### src/rtl/core_gen2_if.sv
// core_gen2 memory bus: synchronous single-port main memory.
// The core (master) drives address, write strobe and write data; the memory
// (slave) returns read data one clk after the address is presented.
interface core_gen2_if #(
  parameter int DATA_WIDTH = 12,
  parameter int ADDR_WIDTH = 8
) ();
  logic [ADDR_WIDTH-1:0] mem_addr;
  logic                  mem_we;
  logic [DATA_WIDTH-1:0] mem_wdata;
  logic [DATA_WIDTH-1:0] mem_rdata;

  modport master (
    output mem_addr,
    output mem_we,
    output mem_wdata,
    input  mem_rdata
  );

  modport slave (
    input  mem_addr,
    input  mem_we,
    input  mem_wdata,
    output mem_rdata
  );
endinterface

### src/rtl/core_gen2.sv
// core_gen2: second-generation multi-cycle CPU core.
// FETCH -> DECODE -> EXEC (-> LOAD) sequencing, advanced only on ce.
// Eight registers, Z/N/C flags, bounded hardware stack with overflow/underflow
// fault, sticky HALT.
// Optional feature macro: CORE_GEN2_CALL_EN enables CALL (0xD) / RET (0xE);
// without it both opcodes execute as NOP.
module core_gen2 #(
  parameter int DATA_WIDTH  = 12,
  parameter int ADDR_WIDTH  = 8,
  parameter int STACK_DEPTH = 64
) (
  input  logic                  clk,
  input  logic                  reset,
  input  logic                  ce,
  core_gen2_if.master           bus,
  output logic                  halted,
  output logic                  fault,
  output logic [ADDR_WIDTH-1:0] dbg_pc,
  output logic [2:0]            dbg_state
);
  localparam int W   = DATA_WIDTH;
  localparam int SPW = $clog2(STACK_DEPTH);
  localparam logic [SPW:0] SP_FULL = (SPW+1)'(STACK_DEPTH);

  localparam logic [3:0] OP_ADD  = 4'h1;
  localparam logic [3:0] OP_SUB  = 4'h2;
  localparam logic [3:0] OP_AND  = 4'h3;
  localparam logic [3:0] OP_OR   = 4'h4;
  localparam logic [3:0] OP_XOR  = 4'h5;
  localparam logic [3:0] OP_MOV  = 4'h6;
  localparam logic [3:0] OP_LDI  = 4'h7;
  localparam logic [3:0] OP_LD   = 4'h8;
  localparam logic [3:0] OP_ST   = 4'h9;
  localparam logic [3:0] OP_PUSH = 4'hA;
  localparam logic [3:0] OP_POP  = 4'hB;
  localparam logic [3:0] OP_JMP  = 4'hC;
`ifdef CORE_GEN2_CALL_EN
  localparam logic [3:0] OP_CALL = 4'hD;
  localparam logic [3:0] OP_RET  = 4'hE;
`endif
  localparam logic [3:0] OP_HALT = 4'hF;

  typedef enum logic [2:0] {
    S_FETCH  = 3'd0,
    S_DECODE = 3'd1,
    S_EXEC   = 3'd2,
    S_LOAD   = 3'd3,
    S_HALT   = 3'd4
  } state_t;

  state_t state, state_nxt;

  // Architectural and pipeline state
  logic [W-1:0]          regs  [8];
  logic [W-1:0]          stack [STACK_DEPTH];
  logic [ADDR_WIDTH-1:0] pc;
  logic [SPW:0]          sp;
  logic                  flag_z, flag_n, flag_c;
  logic [W-1:0]          instr;
  logic [W-1:0]          opa, opb;

  // Instruction fields
  logic [3:0]            op;
  logic [2:0]            ra;
  logic [W-1:0]          imm;
  logic [ADDR_WIDTH-1:0] pc_inc;
  logic [SPW-1:0]        push_idx, pop_idx;

  assign op       = instr[W-1:W-4];
  assign ra       = instr[W-5:W-7];
  assign imm      = W'(instr[W-8:0]);
  assign pc_inc   = pc + ADDR_WIDTH'(1);
  assign push_idx = sp[SPW-1:0];
  assign pop_idx  = sp[SPW-1:0] - SPW'(1);

  // Control strobes and next values produced by the output process
  logic                  stack_fault;
  logic                  cond_true;
  logic                  instr_load;
  logic                  reg_we;
  logic [2:0]            reg_wsel;
  logic [W-1:0]          reg_wdata;
  logic                  flags_we;
  logic                  z_nxt, n_nxt, c_nxt;
  logic [ADDR_WIDTH-1:0] pc_nxt;
  logic [SPW:0]          sp_nxt;
  logic                  stack_we;
  logic [W-1:0]          stack_wdata;
  logic                  mem_we_nxt;
  logic [ADDR_WIDTH-1:0] mem_addr_nxt;
  logic [W-1:0]          mem_wdata_nxt;
  logic                  halt_set;
  logic [W-1:0]          alu_res;
  logic                  alu_c;

  assign dbg_pc    = pc;
  assign dbg_state = state;

  // Stack overflow/underflow detection for the instruction in EXEC
  always_comb begin
    stack_fault = 1'b0;
    if (state == S_EXEC) begin
      case (op)
        OP_PUSH: stack_fault = (sp == SP_FULL);
        OP_POP:  stack_fault = (sp == '0);
`ifdef CORE_GEN2_CALL_EN
        OP_CALL: stack_fault = (sp == SP_FULL);
        OP_RET:  stack_fault = (sp == '0);
`endif
        default: stack_fault = 1'b0;
      endcase
    end else begin
      stack_fault = 1'b0;
    end
  end

  // Branch condition evaluation; the condition code sits in the ra field
  always_comb begin
    cond_true = 1'b0;
    case (ra)
      3'd0:    cond_true = 1'b1;
      3'd1:    cond_true = flag_z;
      3'd2:    cond_true = !flag_z;
      3'd3:    cond_true = flag_n;
      3'd4:    cond_true = !flag_n;
      3'd5:    cond_true = flag_c;
      3'd6:    cond_true = !flag_c;
      default: cond_true = 1'b0;
    endcase
  end

  // ALU: C is carry-out for ADD, no-borrow for SUB, cleared by logic ops
  always_comb begin
    alu_res = '0;
    alu_c   = 1'b0;
    case (op)
      OP_ADD:  {alu_c, alu_res} = {1'b0, opa} + {1'b0, opb};
      OP_SUB:  begin alu_res = opa - opb; alu_c = (opa >= opb); end
      OP_AND:  alu_res = opa & opb;
      OP_OR:   alu_res = opa | opb;
      OP_XOR:  alu_res = opa ^ opb;
      default: begin alu_res = '0; alu_c = 1'b0; end
    endcase
  end

  // FSM state register; reset aborts any in-flight instruction
  always_ff @(posedge clk) begin
    if (reset) begin
      state <= S_FETCH;
    end else if (ce) begin
      state <= state_nxt;
    end
  end

  // FSM next-state logic
  always_comb begin
    state_nxt = state;
    case (state)
      S_FETCH:  state_nxt = S_DECODE;
      S_DECODE: state_nxt = S_EXEC;
      S_EXEC: begin
        if (op == OP_HALT || stack_fault) state_nxt = S_HALT;
        else if (op == OP_LD)             state_nxt = S_LOAD;
        else                              state_nxt = S_FETCH;
      end
      S_LOAD:   state_nxt = S_FETCH;
      S_HALT:   state_nxt = S_HALT;
      default:  state_nxt = S_FETCH;
    endcase
  end

  // FSM output logic: per-state datapath controls; a faulting stack op changes nothing
  always_comb begin
    instr_load    = 1'b0;
    reg_we        = 1'b0;
    reg_wsel      = ra;
    reg_wdata     = '0;
    flags_we      = 1'b0;
    z_nxt         = (alu_res == '0);
    n_nxt         = alu_res[W-1];
    c_nxt         = alu_c;
    pc_nxt        = pc;
    sp_nxt        = sp;
    stack_we      = 1'b0;
    stack_wdata   = opa;
    mem_we_nxt    = 1'b0;
    mem_addr_nxt  = bus.mem_addr;
    mem_wdata_nxt = bus.mem_wdata;
    halt_set      = 1'b0;
    case (state)
      S_FETCH:  mem_addr_nxt = pc;
      S_DECODE: instr_load = 1'b1;
      S_EXEC: begin
        if (stack_fault) begin
          halt_set = 1'b1;
        end else begin
          pc_nxt = pc_inc;
          case (op)
            OP_ADD, OP_SUB, OP_AND, OP_OR, OP_XOR: begin
              reg_we    = 1'b1;
              reg_wdata = alu_res;
              flags_we  = 1'b1;
            end
            OP_MOV: begin reg_we = 1'b1; reg_wdata = opb; end
            OP_LDI: begin reg_we = 1'b1; reg_wdata = imm; end
            OP_LD:  mem_addr_nxt = opb[ADDR_WIDTH-1:0];
            OP_ST: begin
              mem_we_nxt    = 1'b1;
              mem_addr_nxt  = opb[ADDR_WIDTH-1:0];
              mem_wdata_nxt = opa;
            end
            OP_PUSH: begin stack_we = 1'b1; sp_nxt = sp + (SPW+1)'(1); end
            OP_POP: begin
              reg_we    = 1'b1;
              reg_wdata = stack[pop_idx];
              sp_nxt    = sp - (SPW+1)'(1);
            end
            OP_JMP: pc_nxt = cond_true ? opb[ADDR_WIDTH-1:0] : pc_inc;
`ifdef CORE_GEN2_CALL_EN
            OP_CALL: begin
              stack_we    = 1'b1;
              stack_wdata = W'(pc_inc);
              sp_nxt      = sp + (SPW+1)'(1);
              pc_nxt      = opb[ADDR_WIDTH-1:0];
            end
            OP_RET: begin
              pc_nxt = stack[pop_idx][ADDR_WIDTH-1:0];
              sp_nxt = sp - (SPW+1)'(1);
            end
`endif
            OP_HALT: begin pc_nxt = pc; halt_set = 1'b1; end
            default: pc_nxt = pc_inc;
          endcase
        end
      end
      S_LOAD: begin reg_we = 1'b1; reg_wdata = bus.mem_rdata; end
      S_HALT: pc_nxt = pc;
      default: pc_nxt = pc;
    endcase
  end

  // Datapath and output registers; mem_we self-clears even while ce is low
  always_ff @(posedge clk) begin
    if (reset) begin
      pc            <= '0;
      sp            <= '0;
      flag_z        <= 1'b0;
      flag_n        <= 1'b0;
      flag_c        <= 1'b0;
      instr         <= '0;
      opa           <= '0;
      opb           <= '0;
      halted        <= 1'b0;
      fault         <= 1'b0;
      bus.mem_we    <= 1'b0;
      bus.mem_addr  <= '0;
      bus.mem_wdata <= '0;
      for (int i = 0; i < 8; i++) regs[i] <= '0;
    end else begin
      bus.mem_we <= 1'b0;
      if (ce) begin
        bus.mem_we    <= mem_we_nxt;
        bus.mem_addr  <= mem_addr_nxt;
        bus.mem_wdata <= mem_wdata_nxt;
        pc            <= pc_nxt;
        sp            <= sp_nxt;
        if (instr_load) begin
          instr <= bus.mem_rdata;
          opa   <= regs[bus.mem_rdata[W-5:W-7]];
          opb   <= regs[bus.mem_rdata[W-8:W-10]];
        end
        if (reg_we) regs[reg_wsel] <= reg_wdata;
        if (flags_we) begin
          flag_z <= z_nxt;
          flag_n <= n_nxt;
          flag_c <= c_nxt;
        end
        if (halt_set) halted <= 1'b1;
        if (stack_fault) fault <= 1'b1;
      end
    end
  end

  // Stack storage; entries at or above sp are never read, so no reset is needed
  always_ff @(posedge clk) begin
    if (!reset && ce && stack_we) stack[push_idx] <= stack_wdata;
  end
endmodule

### src/flat_wrapper.sv
// flat-port wrapper written by rule: the top's interface ports become plain ports
module core_gen2_flat 
#(
  parameter int DATA_WIDTH  = 12,
  parameter int ADDR_WIDTH  = 8,
  parameter int STACK_DEPTH = 64
)
  (clk, reset, ce, halted, fault, dbg_pc, dbg_state, bus_mem_addr, bus_mem_we, bus_mem_wdata, bus_mem_rdata);
  core_gen2_if #(.DATA_WIDTH(DATA_WIDTH), .ADDR_WIDTH(ADDR_WIDTH)) bus_i ();
  input  logic clk;
  input  logic reset;
  input  logic ce;
  output logic halted;
  output logic fault;
  output logic [ADDR_WIDTH-1:0] dbg_pc;
  output logic [2:0] dbg_state;
  output wire logic [$bits(bus_i.mem_addr)-1:0] bus_mem_addr;
  output wire logic [$bits(bus_i.mem_we)-1:0] bus_mem_we;
  output wire logic [$bits(bus_i.mem_wdata)-1:0] bus_mem_wdata;
  input wire logic [$bits(bus_i.mem_rdata)-1:0] bus_mem_rdata;
  assign bus_mem_addr = bus_i.mem_addr;
  assign bus_mem_we = bus_i.mem_we;
  assign bus_mem_wdata = bus_i.mem_wdata;
  assign bus_i.mem_rdata = bus_mem_rdata;
  core_gen2 #(.DATA_WIDTH(DATA_WIDTH), .ADDR_WIDTH(ADDR_WIDTH), .STACK_DEPTH(STACK_DEPTH)) u_core (.clk(clk), .reset(reset), .ce(ce), .bus(bus_i), .halted(halted), .fault(fault), .dbg_pc(dbg_pc), .dbg_state(dbg_state));
endmodule
### config.mk
export PLATFORM = ihp-sg13g2
export DESIGN_NAME = core_gen2_flat
export DESIGN_NICKNAME = d
export VERILOG_FILES = /design/src/rtl/core_gen2_if.sv /design/src/rtl/core_gen2.sv /design/src/flat_wrapper.sv
export SDC_FILE = /design/constraint.sdc
export NUM_CORES = 1
export LEC_CHECK = 0
export ABC_AREA = 1
export BUFFER_PORTS_ARGS = -buffer_cell sg13g2_buf_2
export CAP_MARGIN = 20
export CORE_MARGIN = 18
export CORE_UTILIZATION = 45
export CTS_CLUSTER_DIAMETER = 60
export DETAILED_ROUTE_END_ITERATION = 8
export GPL_ROUTABILITY_DRIVEN = 0
export GPL_TIMING_DRIVEN = 0
export PLACE_DENSITY_LB_ADDON = 0.12
export SLEW_MARGIN = 10
export SYNTH_ARGS = -nofsm -noshare
export SYNTH_HDL_FRONTEND = slang
export SYNTH_SLANG_ARGS = --single-unit
### constraint.sdc
create_clock -name clk -period 2.2 [get_ports clk]
set_clock_uncertainty 0.1 [all_clocks]
set_input_delay 0.44 -clock clk [delete_from_list [all_inputs] [get_ports clk]]
set_output_delay 0.44 -clock clk [all_outputs]
set_load 0.03 [all_outputs]
### ihp-sg13g2_excerpts/config.mk
# From ihp-sg13g2/config.mk (excerpt)
# A value set with ?= is a default, which the design's own settings replace.
export DONT_USE_CELLS += \
sg13g2_lgcp_1 \
sg13g2_sighold \
sg13g2_slgcp_1 \
sg13g2_dfrbp_2
export MIN_ROUTING_LAYER    ?= Metal2
export MAX_ROUTING_LAYER    ?= Metal5
### ihp-sg13g2_excerpts/tech.lef
# From ihp-sg13g2/lef/sg13g2_tech.lef (excerpt)
LAYER Metal2
  TYPE ROUTING ;
  DIRECTION VERTICAL ;
  PITCH 0.48 ;
  WIDTH 0.20 ;
END Metal2
LAYER Metal3
  TYPE ROUTING ;
  DIRECTION HORIZONTAL ;
  PITCH 0.42 ;
  WIDTH 0.20 ;
END Metal3
LAYER Metal4
  TYPE ROUTING ;
  DIRECTION VERTICAL ;
  PITCH 0.48 ;
  WIDTH 0.20 ;
END Metal4
LAYER Metal5
  TYPE ROUTING ;
  DIRECTION HORIZONTAL ;
  PITCH 0.42 ;
  WIDTH 0.20 ;
END Metal5
# From ihp-sg13g2/lef/sg13g2_stdcell.lef (excerpt)
SITE CoreSite
  CLASS CORE ;
  SIZE 0.48 BY 3.78 ;
END CoreSite
### ihp-sg13g2_excerpts/setRC.tcl
# From ihp-sg13g2/setRC.tcl (excerpt)
# Resistance in kohm and capacitance in pF, per um of wire. Final timing uses extracted values instead.
set_layer_rc -layer Metal2 -resistance 2.53519E-03 -capacitance 1.69121E-04
set_layer_rc -layer Metal3 -resistance 1.54329E-03 -capacitance 1.82832E-04
set_layer_rc -layer Metal4 -resistance 6.31424E-04 -capacitance 1.66454E-04
set_layer_rc -layer Metal5 -resistance 6.84051E-04 -capacitance 8.57431E-05
set_wire_rc -signal -resistance 2.07259E-03 -capacitance 1.73072E-04
set_wire_rc -clock -resistance 2.48603E-03 -capacitance 1.44812E-04
### ihp-sg13g2_excerpts/cells.lib
/* Parts of the Liberty data used for synthesis and timing (excerpt, values as in the source).
   Cells: for some kinds of gate, the type with the most instances after synthesis of run 1. It also
   covers part of the worst setup path after layout of run 1. Some of that path's arcs have their
   delay table, with only the index points near the path's slews and loads. Of an arc's conditions,
   only those that set its delay on the path are kept. Everything else is left out. */
/* ihp-sg13g2/lib/sg13g2_stdcell_typ_1p20V_25C.lib */
library (sg13g2_stdcell_typ_1p20V_25C) {
  delay_model : table_lookup;
  capacitive_load_unit (1,pf);
  leakage_power_unit : "1pW";
  time_unit : "1ns";
  voltage_unit : "1V";
  input_threshold_pct_fall : 50;
  input_threshold_pct_rise : 50;
  nom_temperature : 25;
  nom_voltage : 1.2;
  output_threshold_pct_fall : 50;
  output_threshold_pct_rise : 50;
  slew_lower_threshold_pct_fall : 20;
  slew_lower_threshold_pct_rise : 20;
  slew_upper_threshold_pct_fall : 80;
  slew_upper_threshold_pct_rise : 80;
  operating_conditions (sg13g2_stdcell_typ_1p20V_25C) {
    process : 1;
    temperature : 25;
    voltage : 1.2;
  }
  lu_table_template (TIMING_DELAY_7x7ds1) {
    variable_1 : input_net_transition;
    variable_2 : total_output_net_capacitance;
  }
  cell (sg13g2_a21o_2) {
    area : 14.5152;
    pin (X) {
      direction : "output";
      function : "((A1*A2)+B1)";
      timing () {
        related_pin : "B1";
        timing_sense : positive_unate;
        timing_type : combinational;
        when : "(A1 * !A2)";
        cell_fall (TIMING_DELAY_7x7ds1) {
          index_1 ("0.0186, 0.0966");
          index_2 ("0.001, 0.0468");
          values ( \
            "0.115742, 0.192986", \
            "0.149941, 0.227516" \
          );
        }
      }
    }
    pin (A1) {
      direction : "input";
      capacitance : 0.00289873;
      rise_capacitance : 0.00286464;
      fall_capacitance : 0.00293283;
    }
    pin (A2) {
      direction : "input";
      capacitance : 0.00289238;
      rise_capacitance : 0.00291945;
      fall_capacitance : 0.00286531;
    }
    pin (B1) {
      direction : "input";
      capacitance : 0.00274853;
      rise_capacitance : 0.00279527;
      fall_capacitance : 0.00270179;
    }
  }
  cell (sg13g2_a22oi_1) {
    area : 10.8486;
    cell_leakage_power : 138.865;
    pin (Y) {
      direction : "output";
      function : "!((A1*A2)+(B1*B2))";
    }
    pin (A1) {
      direction : "input";
      capacitance : 0.00310361;
      rise_capacitance : 0.00308057;
      fall_capacitance : 0.00312665;
    }
    pin (A2) {
      direction : "input";
      capacitance : 0.00309569;
      rise_capacitance : 0.00314706;
      fall_capacitance : 0.00304433;
    }
    pin (B1) {
      direction : "input";
      capacitance : 0.00303787;
      rise_capacitance : 0.00317505;
      fall_capacitance : 0.0029007;
    }
    pin (B2) {
      direction : "input";
      capacitance : 0.00301539;
      rise_capacitance : 0.00307879;
      fall_capacitance : 0.002952;
    }
  }
  cell (sg13g2_buf_1) {
    area : 7.2576;
    cell_leakage_power : 110.317;
    pin (X) {
      direction : "output";
      function : "A";
    }
    pin (A) {
      direction : "input";
      capacitance : 0.00226339;
      rise_capacitance : 0.00229273;
      fall_capacitance : 0.00223405;
    }
  }
  cell (sg13g2_buf_8) {
    area : 23.5872;
    pin (X) {
      direction : "output";
      function : "A";
      timing () {
        related_pin : "A";
        timing_sense : positive_unate;
        timing_type : combinational;
        cell_fall (TIMING_DELAY_7x7ds1) {
          index_1 ("0.0186, 0.0966");
          index_2 ("0.001, 0.1872, 0.312");
          values ( \
            "0.0630408, 0.128584, 0.164302", \
            "0.100198, 0.166951, 0.202729" \
          );
        }
      }
    }
    pin (A) {
      direction : "input";
      capacitance : 0.00856578;
      rise_capacitance : 0.00870885;
      fall_capacitance : 0.00842272;
    }
  }
  cell (sg13g2_dfrbpq_1) {
    area : 48.9888;
    cell_leakage_power : 510.516;
    pin (Q) {
      direction : "output";
      function : "IQ";
    }
    pin (CLK) {
      direction : "input";
      capacitance : 0.00276968;
      rise_capacitance : 0.00296935;
      fall_capacitance : 0.00253673;
    }
    pin (D) {
      direction : "input";
      capacitance : 0.00141962;
      rise_capacitance : 0.00140953;
      fall_capacitance : 0.00142972;
    }
    pin (RESET_B) {
      direction : "input";
      capacitance : 0.00508666;
      rise_capacitance : 0.00509659;
      fall_capacitance : 0.00507838;
    }
    ff (IQ,IQN) {
      clear : "RESET_B'";
      clocked_on : "CLK";
      next_state : "D";
    }
  }
  cell (sg13g2_dfrbpq_2) {
    area : 50.8032;
    pin (Q) {
      direction : "output";
      function : "IQ";
      timing () {
        related_pin : "CLK";
        timing_sense : non_unate;
        timing_type : rising_edge;
        cell_fall (TIMING_DELAY_7x7ds1) {
          index_1 ("0.0186, 0.0966");
          index_2 ("0.001, 0.0468");
          values ( \
            "0.166796, 0.229169", \
            "0.204373, 0.266674" \
          );
        }
      }
    }
    pin (CLK) {
      direction : "input";
      capacitance : 0.00277906;
      rise_capacitance : 0.00297907;
      fall_capacitance : 0.00254571;
    }
    pin (D) {
      direction : "input";
      capacitance : 0.00142328;
      rise_capacitance : 0.00141333;
      fall_capacitance : 0.00143324;
    }
    pin (RESET_B) {
      direction : "input";
      capacitance : 0.00513072;
      rise_capacitance : 0.00514108;
      fall_capacitance : 0.00512209;
    }
    ff (IQ,IQN) {
      clear : "RESET_B'";
      clocked_on : "CLK";
      next_state : "D";
    }
  }
  cell (sg13g2_nand2_1) {
    area : 7.2576;
    cell_leakage_power : 81.2456;
    pin (Y) {
      direction : "output";
      function : "!(A*B)";
    }
    pin (A) {
      direction : "input";
      capacitance : 0.00288593;
      rise_capacitance : 0.00292764;
      fall_capacitance : 0.00284422;
    }
    pin (B) {
      direction : "input";
      capacitance : 0.00297812;
      rise_capacitance : 0.00309603;
      fall_capacitance : 0.0028602;
    }
  }
  cell (sg13g2_nand4_1) {
    area : 10.8864;
    pin (Y) {
      direction : "output";
      function : "!(A*B*C*D)";
      timing () {
        related_pin : "B";
        timing_sense : negative_unate;
        timing_type : combinational;
        cell_fall (TIMING_DELAY_7x7ds1) {
          index_1 ("0.0186, 0.0966");
          index_2 ("0.001, 0.0234, 0.039, 0.0648");
          values ( \
            "0.0712232, 0.249198, 0.371532, 0.573904", \
            "0.0971045, 0.281225, 0.404159, 0.607289" \
          );
        }
      }
    }
    pin (A) {
      direction : "input";
      capacitance : 0.00287103;
      rise_capacitance : 0.00290247;
      fall_capacitance : 0.00283958;
    }
    pin (B) {
      direction : "input";
      capacitance : 0.00301034;
      rise_capacitance : 0.00310698;
      fall_capacitance : 0.00291369;
    }
    pin (C) {
      direction : "input";
      capacitance : 0.00302907;
      rise_capacitance : 0.00313842;
      fall_capacitance : 0.00291972;
    }
    pin (D) {
      direction : "input";
      capacitance : 0.00299934;
      rise_capacitance : 0.00312127;
      fall_capacitance : 0.00287742;
    }
  }
  cell (sg13g2_nor2_2) {
    area : 10.8864;
    pin (Y) {
      direction : "output";
      function : "!(A+B)";
      timing () {
        related_pin : "A";
        timing_sense : negative_unate;
        timing_type : combinational;
        cell_rise (TIMING_DELAY_7x7ds1) {
          index_1 ("0.0186, 0.0966");
          index_2 ("0.001, 0.0234");
          values ( \
            "0.0393946, 0.106203", \
            "0.0627281, 0.136898" \
          );
        }
      }
    }
    pin (A) {
      direction : "input";
      capacitance : 0.00580332;
      rise_capacitance : 0.0057576;
      fall_capacitance : 0.00584904;
    }
    pin (B) {
      direction : "input";
      capacitance : 0.00560432;
      rise_capacitance : 0.00575112;
      fall_capacitance : 0.00545751;
    }
  }
  cell (sg13g2_o21ai_1) {
    area : 9.072;
    cell_leakage_power : 126.64;
    pin (Y) {
      direction : "output";
      function : "!((A1+A2)*B1)";
    }
    pin (A1) {
      direction : "input";
      capacitance : 0.00337155;
      rise_capacitance : 0.00346418;
      fall_capacitance : 0.00327892;
    }
    pin (A2) {
      direction : "input";
      capacitance : 0.0033406;
      rise_capacitance : 0.00352754;
      fall_capacitance : 0.00315366;
    }
    pin (B1) {
      direction : "input";
      capacitance : 0.00320963;
      rise_capacitance : 0.00329962;
      fall_capacitance : 0.00311964;
    }
  }
  cell (sg13g2_xnor2_1) {
    area : 14.5152;
    pin (Y) {
      direction : "output";
      function : "!(A^B)";
      timing () {
        related_pin : "A";
        timing_sense : non_unate;
        timing_type : combinational;
        cell_rise (TIMING_DELAY_7x7ds1) {
          index_1 ("0.0186, 0.0966");
          index_2 ("0.001, 0.0234, 0.039");
          values ( \
            "0.0543961, 0.186415, 0.276347", \
            "0.0819378, 0.218583, 0.308879" \
          );
        }
      }
    }
    pin (A) {
      direction : "input";
      capacitance : 0.00562179;
      rise_capacitance : 0.00565498;
      fall_capacitance : 0.0055886;
    }
    pin (B) {
      direction : "input";
      capacitance : 0.00508831;
      rise_capacitance : 0.00510961;
      fall_capacitance : 0.00506701;
    }
  }
}
### Yosys cells after proc, flatten, opt, wreduce, memory -nomap -nowiden

Memories as Yosys holds them, arrays and structs flattened. A register that Yosys moved wholly into a read port is not among the register bits.
Index checks and enable logic that the tools add are counted.

* flip-flop bits (word level): 56
* logic and storage cells: 122
* memories kept: 2
* RAM bits: 864

* mux-type cells: 42
* bitwise gates (word level): 7
* order comparisons: 1
* reductions and logical operators: 26
* add/subtract/negate cells: 6
* equality and inequality tests: 26

Memories
* u_core.stack: depth 64, width 12, rd ports 1, clocked after Yosys merged registers in 0, wr ports 1, RTL line core_gen2.sv:55 `logic [W-1:0] stack [STACK_DEPTH];`
* u_core.regs: depth 8, width 12, rd ports 2, clocked after Yosys merged registers in 2, wr ports 8, RTL line core_gen2.sv:54 `logic [W-1:0] regs [8];`

Operators with widths (count)
* one-hot mux 12 bit (5 select lines): 1
* one-hot mux 12 bit (4 select lines): 1
* one-hot mux 8 bit (2 select lines): 2
* equality test 4 bit, second input constant: 6
* two-way mux 12 bit: 2
* two-way mux 8 bit: 3
* one-hot mux 12 bit (2 select lines): 1
* two-way mux 1 bit: 23
* equality test 4 x 3 -> 1 bit, second input constant: 4
* AND reduction 4 bit: 4
* one-hot mux 7 bit (2 select lines): 1
* adder 12 x 12 -> 13 bit: 1
* AND 12 bit: 1
* equality test 3 x 2 -> 1 bit, second input constant: 4
* equality test 3 bit, second input constant: 4
* greater-or-equal comparator 12 bit: 1
* logical NOT 12 bit: 1
* OR 12 bit: 1
* one-hot mux 3 bit (4 select lines): 1
* OR reduction 12 bit: 1
* subtractor 12 bit: 1
* XOR 12 bit: 1
* adder 8 x 1 -> 8 bit, second input constant: 1
* equality test 4 x 2 -> 1 bit, second input constant: 2
* 23 further kinds: 40

### Longest topological paths before layout

Gate-level depths: netlist of run 1.

* depth in word-level cells: 11
* depth in mapped cells: 30

### Worst setup path after synthesis of run 1

Ideal clock, no wire load.

* path kind: reg-to-reg
* start point: register u_core.opa[1], read port of u_core.regs
* end point: memory u_core.regs[3][11] (netlist bit)
* required time: 1.982 ns
* clock period less this slack: 1.988 ns
* path slack: 0.212 ns
* cell stages (with the launch flop): 29
* setup time: 0.118 ns
* arrival time: 1.770 ns
* cells stage by stage: dfrbpq_1 -> buf_8 -> xor2_1 -> nand2_2 -> nand2_2 -> nand2_2 -> nand2_2 -> nand2_2 -> nand2_2 -> nand2_2 -> nand2_2 -> nand2_2 -> nand2_2 -> inv_2 -> nand2_2 -> nand3_1 -> nand2b_2 -> nand3_1 -> nand2b_2 -> nand3_1 -> nand2_2 -> nor2b_2 -> nor2b_2 -> nand3_1 -> nand2_2 -> nand2_2 -> buf_8 -> nand2_2 -> nand2_2

RTL lines
* start, declared: RTL line core_gen2.sv:60 `logic [W-1:0] opa, opb;`
* end, declared: RTL line core_gen2.sv:54

### Cells and area after synthesis of run 1, for the excerpt's cell types

Cells by type
* nand2_1: count 1113, area 8077.7 um^2
* o21ai_1: count 1045, area 9480.2 um^2
* dfrbpq_1: count 944, area 46245.4 um^2
* a22oi_1: count 371, area 4024.8 um^2
* buf_1: count 258, area 1872.5 um^2
* nand4_1: count 34, area 370.1 um^2
* buf_8: count 18, area 424.6 um^2
* xnor2_1: count 13, area 188.7 um^2
* nor2_2: count 6, area 65.3 um^2
* other types (27): count 1347, area 12250.8 um^2
* all cells: count 5149, area 83000.2 um^2

### Worst setup path after layout of run 1, arc by arc

Extracted parasitics: loads include the wires, and delays are computed at the effective capacitance, not at the whole load.

* path kind: reg-to-reg
* launch clock arrival: 0.4153 ns

Arc by arc
* dfrbpq_2: arc CLK -> Q, transitions rise -> fall, input wire delay 0.0000 ns, slew at the input 0.0230 ns, fanout 5, output load 0.0337 pF, cell delay 0.2131 ns
* nor2_2: arc A -> Y, transitions fall -> rise, input wire delay 0.0004 ns, slew at the input 0.0641 ns, fanout 1, output load 0.0094 pF, cell delay 0.0797 ns
* buf_8: arc A -> X, transitions rise -> rise, input wire delay 0.0000 ns, slew at the input 0.0596 ns, fanout 5, output load 0.0636 pF, cell delay 0.0993 ns
* xnor2_1: arc A -> Y, transitions rise -> rise, input wire delay 0.0034 ns, slew at the input 0.0451 ns, fanout 1, output load 0.0193 pF, cell delay 0.1726 ns
* buf_8: arc A -> X, transitions rise -> rise, input wire delay 0.0004 ns, slew at the input 0.1839 ns, fanout 7, output load 0.0729 pF, cell delay 0.1486 ns
* buf_8: arc A -> X, transitions rise -> rise, input wire delay 0.0030 ns, slew at the input 0.0538 ns, fanout 1, output load 0.0299 pF, cell delay 0.0841 ns
* buf_16: arc A -> X, transitions rise -> rise, input wire delay 0.0010 ns, slew at the input 0.0291 ns, fanout 3, output load 0.0561 pF, cell delay 0.0711 ns
* buf_16: arc A -> X, transitions rise -> rise, input wire delay 0.0031 ns, slew at the input 0.0277 ns, fanout 8, output load 0.1457 pF, cell delay 0.0856 ns
* buf_16: arc A -> X, transitions rise -> rise, input wire delay 0.0007 ns, slew at the input 0.0488 ns, fanout 3, output load 0.0708 pF, cell delay 0.0839 ns
* buf_16: arc A -> X, transitions rise -> rise, input wire delay 0.0019 ns, slew at the input 0.0317 ns, fanout 8, output load 0.1165 pF, cell delay 0.0800 ns
* nand4_1: arc B -> Y, transitions rise -> fall, input wire delay 0.0119 ns, slew at the input 0.0472 ns, fanout 1, output load 0.0288 pF, cell delay 0.3025 ns
* nand3_1: arc C -> Y, transitions fall -> rise, input wire delay 0.0012 ns, slew at the input 0.3359 ns, fanout 1, output load 0.0169 pF, cell delay 0.1955 ns
* nand3_1: arc C -> Y, transitions rise -> fall, input wire delay 0.0004 ns, slew at the input 0.1474 ns, fanout 1, output load 0.0046 pF, cell delay 0.1174 ns
* a21o_1: arc A1 -> X, transitions fall -> fall, input wire delay 0.0000 ns, slew at the input 0.0763 ns, fanout 1, output load 0.0228 pF, cell delay 0.1760 ns
* a22oi_1: arc B1 -> Y, transitions fall -> rise, input wire delay 0.0008 ns, slew at the input 0.0869 ns, fanout 1, output load 0.0082 pF, cell delay 0.1278 ns
* a21oi_2: arc A1 -> Y, transitions rise -> fall, input wire delay 0.0001 ns, slew at the input 0.1114 ns, fanout 1, output load 0.0120 pF, cell delay 0.0948 ns
* a21o_2: arc B1 -> X, transitions fall -> fall, input wire delay 0.0003 ns, slew at the input 0.0663 ns, fanout 1, output load 0.0226 pF, cell delay 0.1729 ns
* buf_8: arc A -> X, transitions fall -> fall, input wire delay 0.0008 ns, slew at the input 0.0594 ns, fanout 8, output load 0.0583 pF, cell delay 0.1021 ns
* nand2_1: arc A -> Y, transitions fall -> rise, input wire delay 0.0022 ns, slew at the input 0.0374 ns, fanout 1, output load 0.0038 pF, cell delay 0.0363 ns
* nand2_1: arc A -> Y, transitions rise -> fall, input wire delay 0.0000 ns, slew at the input 0.0438 ns, fanout 1, output load 0.0031 pF, cell delay 0.0469 ns

* arrival time: 2.9372 ns
* required time: 2.3996 ns
* path slack: -0.5376 ns

==> results of run 1 <==
-- stage by stage --
stage	setup TNS (ns)	hold WS (ns)
3_3_place_gp	-510.36	0.176
6_report	-78.62	0.119
3_5_place_dp	-947.79	0.181
2_1_floorplan	0	0.167
5_1_grt	-162.48	0.00643
4_1_cts	-159.86	0.0117
-- logic make-up after synthesis --
| logic type | share of synthesized area (%) |
|---|---|
| XOR/XNOR | 0.332 |
| flip-flops | 55.7 |
| AO/OA/AOI/OAI | 18.9 |
| AND/OR/NAND/NOR | 17.0 |
| buffers and inverters | 8.02 |
| other | 0.00874 |
-- power groups by stage --
stage	Sequential, mW	Combinational [mW]	Clock, mW
after floorplan	23.5	0.543	0
after global placement	23.5	0.810	0
after detailed placement	23.5	0.872	0
after CTS	23.3	0.896	18.9
after global routing	23.3	1.06	19.6
final	23.3	0.975	19.1
-- sequential cells by signal, summed over array words and instances (netlist names) --
| register | count |
|---|---|
| u_core.sp | 7 |
| u_core.fault | 1 |
| u_core.flag_c | 1 |
| u_core.bus.mem_wdata | 12 |
| u_core.bus.mem_addr | 8 |
| u_core.opa | 12 |
| u_core.dbg_state | 3 |
| u_core.regs | 96 |
| u_core.stack | 768 |
| u_core.halted | 1 |
| u_core.instr | 12 |
| u_core.flag_n | 1 |
| u_core.opb | 12 |
| u_core.bus.mem_we | 1 |
| u_core.dbg_pc | 8 |
| u_core.flag_z | 1 |
-- synth_stat cells, types with 10 or more instances --
library cell / number
a21o_1: 10
a21oi_1: 176
a221oi_1: 32
a22oi_1: 371
buf_1: 258
buf_2: 163
buf_4: 104
buf_8: 18
dfrbpq_1: 944
inv_1: 198
inv_2: 14
inv_4: 12
nand2_1: 1113
nand2_2: 66
nand3_1: 346
nand4_1: 34
nor2_1: 167
nor3_1: 20
o21ai_1: 1045
xnor2_1: 13
-- worst max-delay path by stage --
stage                              from                  to  slack (ns)  cells past startpoint
after floorplan           u_core.opa[1]  u_core.regs[3][11]        0.21                     28
after global placement     u_core.sp[0]   u_core.regs[6][0]       -1.48                     16
after detailed placement   u_core.sp[0]   u_core.regs[1][6]       -2.21                     24
after CTS                  u_core.sp[0]   u_core.regs[2][4]       -0.48                     18
after global routing       u_core.sp[0]   u_core.regs[2][4]       -0.63                     17
final                      u_core.sp[0]   u_core.regs[0][9]       -0.54                     19
-- area by class of cell --
type	count	share of cell area, %
tie	944	5.87
antenna	4	0.0187
clock buffer	199	7.53
buffer	529	8.18
clock inverter	44	0.252
sequential	944	39.6
multi-input combinational	3435	26.6
timing repair buffer	738	10.8
inverter	225	1.21
-- layer usage --
layer   up-vias  routed length (um)  share of wire (%)  global-route usage [%]
Metal3     3496              146000                 46                    31.4
Metal5        -                6970                2.2                   0.772
Metal2    22300              121000                 38                    36.3
Metal4      421               41500                 13                    4.10
Metal1    21300                   -                  -                       -
-- repair_timing --
item                        CTS  global route
gates resized for setup    1257           354
setup endpoints to repair   879           893
hold buffers                  0             0
setup buffers               204            99
pin swaps                   103           124
-- critical path, stage by stage (launching register included) --
cell,delay [ns]
dfrbpq_2,0.21
nor2_2,0.08
buf_8,0.10
xnor2_1,0.17
buf_8,0.15
buf_8,0.08
buf_16,0.07
buf_16,0.09
buf_16,0.08
buf_16,0.08
nand4_1,0.30
nand3_1,0.20
nand3_1,0.12
a21o_1,0.18
a22oi_1,0.13
a21oi_2,0.09
a21o_2,0.17
buf_8,0.10
nand2_1,0.04
nand2_1,0.05
==> out/metrics.cfg, run 1 <==
[sta]
rsz0062_at_grt = yes
drv_slew = 0
worst_pin_slew_ns = 0.592
post-route-period-util_pct = 124
fin_ws_ns = -0.538
hold_violations = 0
max_freq_mhz = 365
finalSetupViolCount = 565
max_slew_margin_pct = 76.4
final.min_clock_period_ns = 2.74
drv_fanout = 2

[die]
core_sq_um = 183000
ios = 49
die_area_sq_um = 217000
start_util_pct = 45.3
die-width_um = 466
num_rows = 113
num_tap_cells = 0
dieHeight_um = 466

[setup_path]
critPathKind = reg -> reg
ff2ff_setup_slack_ns = -0.54
reg2reg_to = u_core.regs[0][9]
ff2ff_path_depth = 19
endpoint_kind = flop
required_ns = 2.40
worstSetupStartpointType = flop
reg2reg_from = u_core.sp[0]
crit_fanout = 8
worst-endpoint-arrival_ns = 2.94

[hold_path]
hp-start = bus_mem_rdata[1]
worstHoldPathCells = 3
hold_end = u_core.instr[1]
hold_path.class = in -> reg

[run_status]
outcome = complete, but fails checks
violations = max-fanout violations, negative setup slack

[power_and_ir_drop]
power.density_nw_per_um2 = 372
power_mw = 43.4
pwr-share-seq_pct = 53.8
sw_frac_of_total_pct = 16.1
switchingPower_mw = 6.97
comb_power_share_pct = 2.2
peakVddDrop_uv = 18200
p_int_mw = 36.4
clkPwrFrac_pct = 44.0
power.leakage_nw = 5180

[synthesis]
ys_seq_elements = 944
synth_area_leader_cell = dfrbpq_1
ys_types = 36
syn_avg_cell_area_sq_um = 16.1
yosys.area.top_type_share_pct = 55.7
syn_inst = 5149
synthesis.area_sq_um = 83000
ys_seq_area_share_pct = 55.7
synth.area.top_cells = dfrbpq_1 (56%), o21ai_1 (11%), nand2_1 (9.7%), a22oi_1 (4.8%), nand3_1 (3.8%)
yosys_warnings = 1
synth_flop_cell = dfrbpq_1

[finish]
final_common_cell = o21ai_1
fin_nets = 7014
design_area_sq_um = 117000
seq_area_sq_um = 46300
syn2layout_area_growth_pct = 40.6
n_fill_cell = 8692
final_cell_mix = o21ai_1 (1045), tiehi (944), nand2_1 (942)
finalNonFillerCells = 7062
drive_gt1_share_pct = 18.4
final_core_util_pct = 63.7
multiInputGateArea_sq_um = 31000

[route]
wl_per_cell_um = 44.7
drtIter0Drc = 5305
first_pass_iters = 5
dr_total_vias = 47500
avgViaCountPerCell = 6.72
routed_wl_um = 316000
drc = 0
final_antenna_net_count = 0

[grt]
grt_usage_pct = 18.0
grt_pass1_vias = 44200
antenna_found_initial = 4
overflow = 0
grt_first_pass_wirelength_um = 415000
grt_max_degree = 17

[placement]
dp_slack_ns = -2.21
portBuffers = 42
dpl.cell_count = 6544
hpwlAfterDp_um = 229000
post_dp_cell_area_sq_um = 93200

[cts]
cts_buffers = 182
cts.htree.levels = 5
cts_tree = done
clock-root-buffer = buf_16
clockBufferDepth = 4
cts.clk_slew.worst_paths_ns = 0.02
clock_sinks = 944
clk_latency_ns = 0.42

[job]
maxCapViolCount = 0

Power figures use the tool's default switching activity.
==> run 2, diff against run 1 <==
==> constraint.sdc (replaced) <==
create_clock -name clk -period 2.2 [get_ports clk]
set_clock_uncertainty 0.1 [all_clocks]
set_input_delay 0.33 -clock clk [delete_from_list [all_inputs] [get_ports clk]]
set_output_delay 0.33 -clock clk [all_outputs]
set_load 0.03 [all_outputs]
==> run 2 against run 1 <==
Net effect: the run still ends with max-fanout violations, negative setup slack unresolved; combinational power grew 0.8%; cell count about the same; utilization is 0.059 points higher; die area unchanged; clock power about the same; setup slack got worse by 0.022 ns; first-iteration DRC count down 0.47%; non-clock buffer count rose by 7; worst hold slack better by 0.017 ns; wire length about the same; sequential cell count unchanged; sequential power about the same; critical path type unchanged; largest cell class unchanged.
==> out/metrics.cfg, run 2 (same netlist as run 1, synthesis figures left out) <==
[finish]
largest_reg_flops = 768  ; unchanged
final_cell_mix = o21ai_1 (1045), tiehi (944), nand2_1 (942)
fin_nets = 7021  ; +0.10%
drive_gt1_share_pct = 18.4  ; about the same
reg_top3 = u_core.stack (768), u_core.regs (96)
final_common_cell = o21ai_1
max_flop_register = u_core.stack
syn2layout_area_growth_pct = 40.7  ; about the same
final_core_util_pct = 63.7  ; about the same

[grt]
grt_max_degree = 17  ; unchanged
grt_usage_pct = 18.0  ; about the same
grt_pass1_vias = 44200  ; +0.054%
antenna_found_initial = 4  ; unchanged
overflow = 0  ; unchanged
grt_first_pass_wirelength_um = 415000  ; about the same

[route]
highest_layer = Metal5
routed_wl_um = 316000  ; about the same
wl_metal3_um = 146000  ; +0.22%
wirelength_metal2_um = 120000  ; -1.0%
first_pass_iters = 5  ; unchanged
wl_per_cell_um = 44.7  ; about the same
dr_total_vias = 47200  ; -0.52%
avgViaCountPerCell = 6.68  ; -0.61%
drc = 0  ; unchanged
dr_wl_metal4_um = 43100  ; +3.8%
final_antenna_net_count = 0  ; unchanged
drtIter0Drc = 5280  ; -0.47%

[run_status]
outcome = complete, but fails checks
violations = max-fanout violations, negative setup slack

[setup_path]
endpoint_kind = flop
critPathKind = reg -> reg
worst-endpoint-arrival_ns = 2.95  ; about the same
slowest_delay_ns = 0.24  ; -0.06 ns
path_common_cell = nand3_1
crit_fanout = 8  ; unchanged
ff2ff_setup_slack_ns = -0.56  ; -0.02 ns
worstSetupStartpoint = u_core.sp[0]
cp_slowest_cell = nand3_1
required_ns = 2.39  ; about the same
cp_cell_sequence = nor2_2, buf_8, buf_1, buf_1, buf_1, buf_8, a22oi_1, nand3_1, nand3_1, nand3_1, nand3_1, a21oi_2, nand2b_1, o21ai_1, o21ai_1, buf_8, nand2_1, o21ai_1
ff2ff_path_depth = 18  ; -1
reg2reg_from = u_core.sp[0]
worstSetupStartpointType = flop
reg2reg_to = u_core.regs[4][4]

[sta]
post-route-period-util_pct = 125  ; +0.98 points
hold_violations = 0  ; unchanged
setup_tns_ns = -79.09  ; -0.466 ns
rsz0062_at_grt = yes
max_freq_mhz = 362  ; -0.78%
finalSetupViolCount = 578  ; +2.3%
final.min_clock_period_ns = 2.76  ; +0.0216 ns
fin_ws_ns = -0.559  ; -0.0216 ns
drv_fanout = 1  ; -1
worst_pin_slew_ns = 0.595  ; +0.00272 ns
max_slew_margin_pct = 76.3  ; -0.11 points
drv_slew = 0  ; unchanged

[power_and_ir_drop]
peakVddDrop_uv = 18200  ; about the same
pwr-share-seq_pct = 53.8  ; about the same
power_mw = 43.4  ; about the same
sw_frac_of_total_pct = 16.0  ; -0.017 points
p_int_mw = 36.4  ; about the same
power.leakage_nw = 5180  ; about the same
switchingPower_mw = 6.96  ; -0.11%
power.density_nw_per_um2 = 371  ; about the same
comb_power_share_pct = 2.3  ; about the same
clkPwrFrac_pct = 44.0  ; about the same

[hold_path]
hold_path.class = in -> reg
hp-start = ce
worstHoldPathCells = 4  ; +1
hold_end = u_core.dbg_state[0]

[die]
die_area_sq_um = 217000  ; unchanged
num_tap_cells = 0  ; unchanged
die-width_um = 466  ; unchanged
num_rows = 113  ; unchanged
dieHeight_um = 466  ; unchanged
core_sq_um = 183000  ; unchanged
ios = 49  ; unchanged
start_util_pct = 45.3  ; unchanged

[placement]
hpwlAfterDp_um = 229000  ; unchanged
portBuffers = 42  ; unchanged

[cts]
cts.clk_slew.worst_paths_ns = 0.02  ; about the same
clk_latency_ns = 0.42  ; about the same
cts_buffers = 182  ; unchanged
cts_tree = done
clockBufferDepth = 4  ; unchanged
clock_sinks = 944  ; unchanged
clock-root-buffer = buf_16
cts.htree.levels = 5  ; unchanged

[job]
maxCapViolCount = 0  ; unchanged

==> run 2: cell count changes in the layout (fill, tap and decap cells not counted), sizes merged <==
cell	delta
antennanp	-1
dlygate4sd3	+7
==> run 2: layer usage <==
metal	up-vias	track usage, %
Metal1	21300	-
Metal2	22100	36.3
Metal3	3459	31.4
Metal4	380	4.10
Metal5	-	0.772
==> run 2: power by group through the flow <==
| stage | Clock, mW | Sequential (mW) | Combinational [mW] |
|---|---|---|---|
| global placement | 0 | 23.5 | 0.810 |
| detailed placement | 0 | 23.5 | 0.872 |
| floorplan | 0 | 23.5 | 0.543 |
| global route | 19.6 | 23.3 | 1.06 |
| finish | 19.1 | 23.3 | 0.983 |
| CTS | 18.9 | 23.3 | 0.904 |
==> run 2: layout make-up <==
| class | count | area, sq um |
|---|---|---|
| clock buffers | 199 | 8790 |
| tie cells | 944 | 6850 |
| diodes | 3 | 16.3 |
| inverters | 225 | 1410 |
| flip-flops and latches | 944 | 46300 |
| clock inverters | 44 | 294 |
| fillers | 8684 | 66500 |
| multi-input cells | 3435 | 31000 |
| repair buffers | 745 | 12700 |
| plain buffers | 529 | 9540 |
==> run 2: how the worst max path moves through the flow <==
| stage | endpoint | slack, ns | cells after the start |
|---|---|---|---|
| 2_1_floorplan | u_core.regs[3][11] | 0.21 | 28 |
| 3_3_place_gp | u_core.regs[6][0] | -1.48 | 16 |
| 3_5_place_dp | u_core.regs[1][6] | -2.21 | 24 |
| 4_1_cts | u_core.regs[2][4] | -0.48 | 18 |
| 5_1_grt | u_core.regs[2][4] | -0.63 | 17 |
| 6_report | u_core.regs[4][4] | -0.56 | 18 |
==> run 2: worst max-delay path: cells and delay by family (launching register included) <==
kind	cells	cell delay, ns
DFF	1	0.22
and+or+nand+nor	7	0.89
AOI/OAI and AO/OA	5	0.62
buffers and inverters	6	0.80
==> run 2: repair_timing <==
action	4_1_cts	5_1_grt
setup endpoints to repair	879	893
endpoints found under the hold margin	8	0
hold buffers	7	0
gates resized for setup	1257	354
setup buffers	204	99
gates cloned	0	0
pin swaps	103	124
==> run 2: per-stage QoR <==
step,hold WS [ns],area (sq um),instances,setup slack (ns)
finish,0.136,117000,7068,-0.559
global route,0.0257,117000,7068,-0.633
floorplan,0.167,89900,6092,0.212
detailed placement,0.181,93200,6544,-2.21
global placement,0.176,90200,6134,-1.48
CTS,0.0126,113000,6987,-0.475
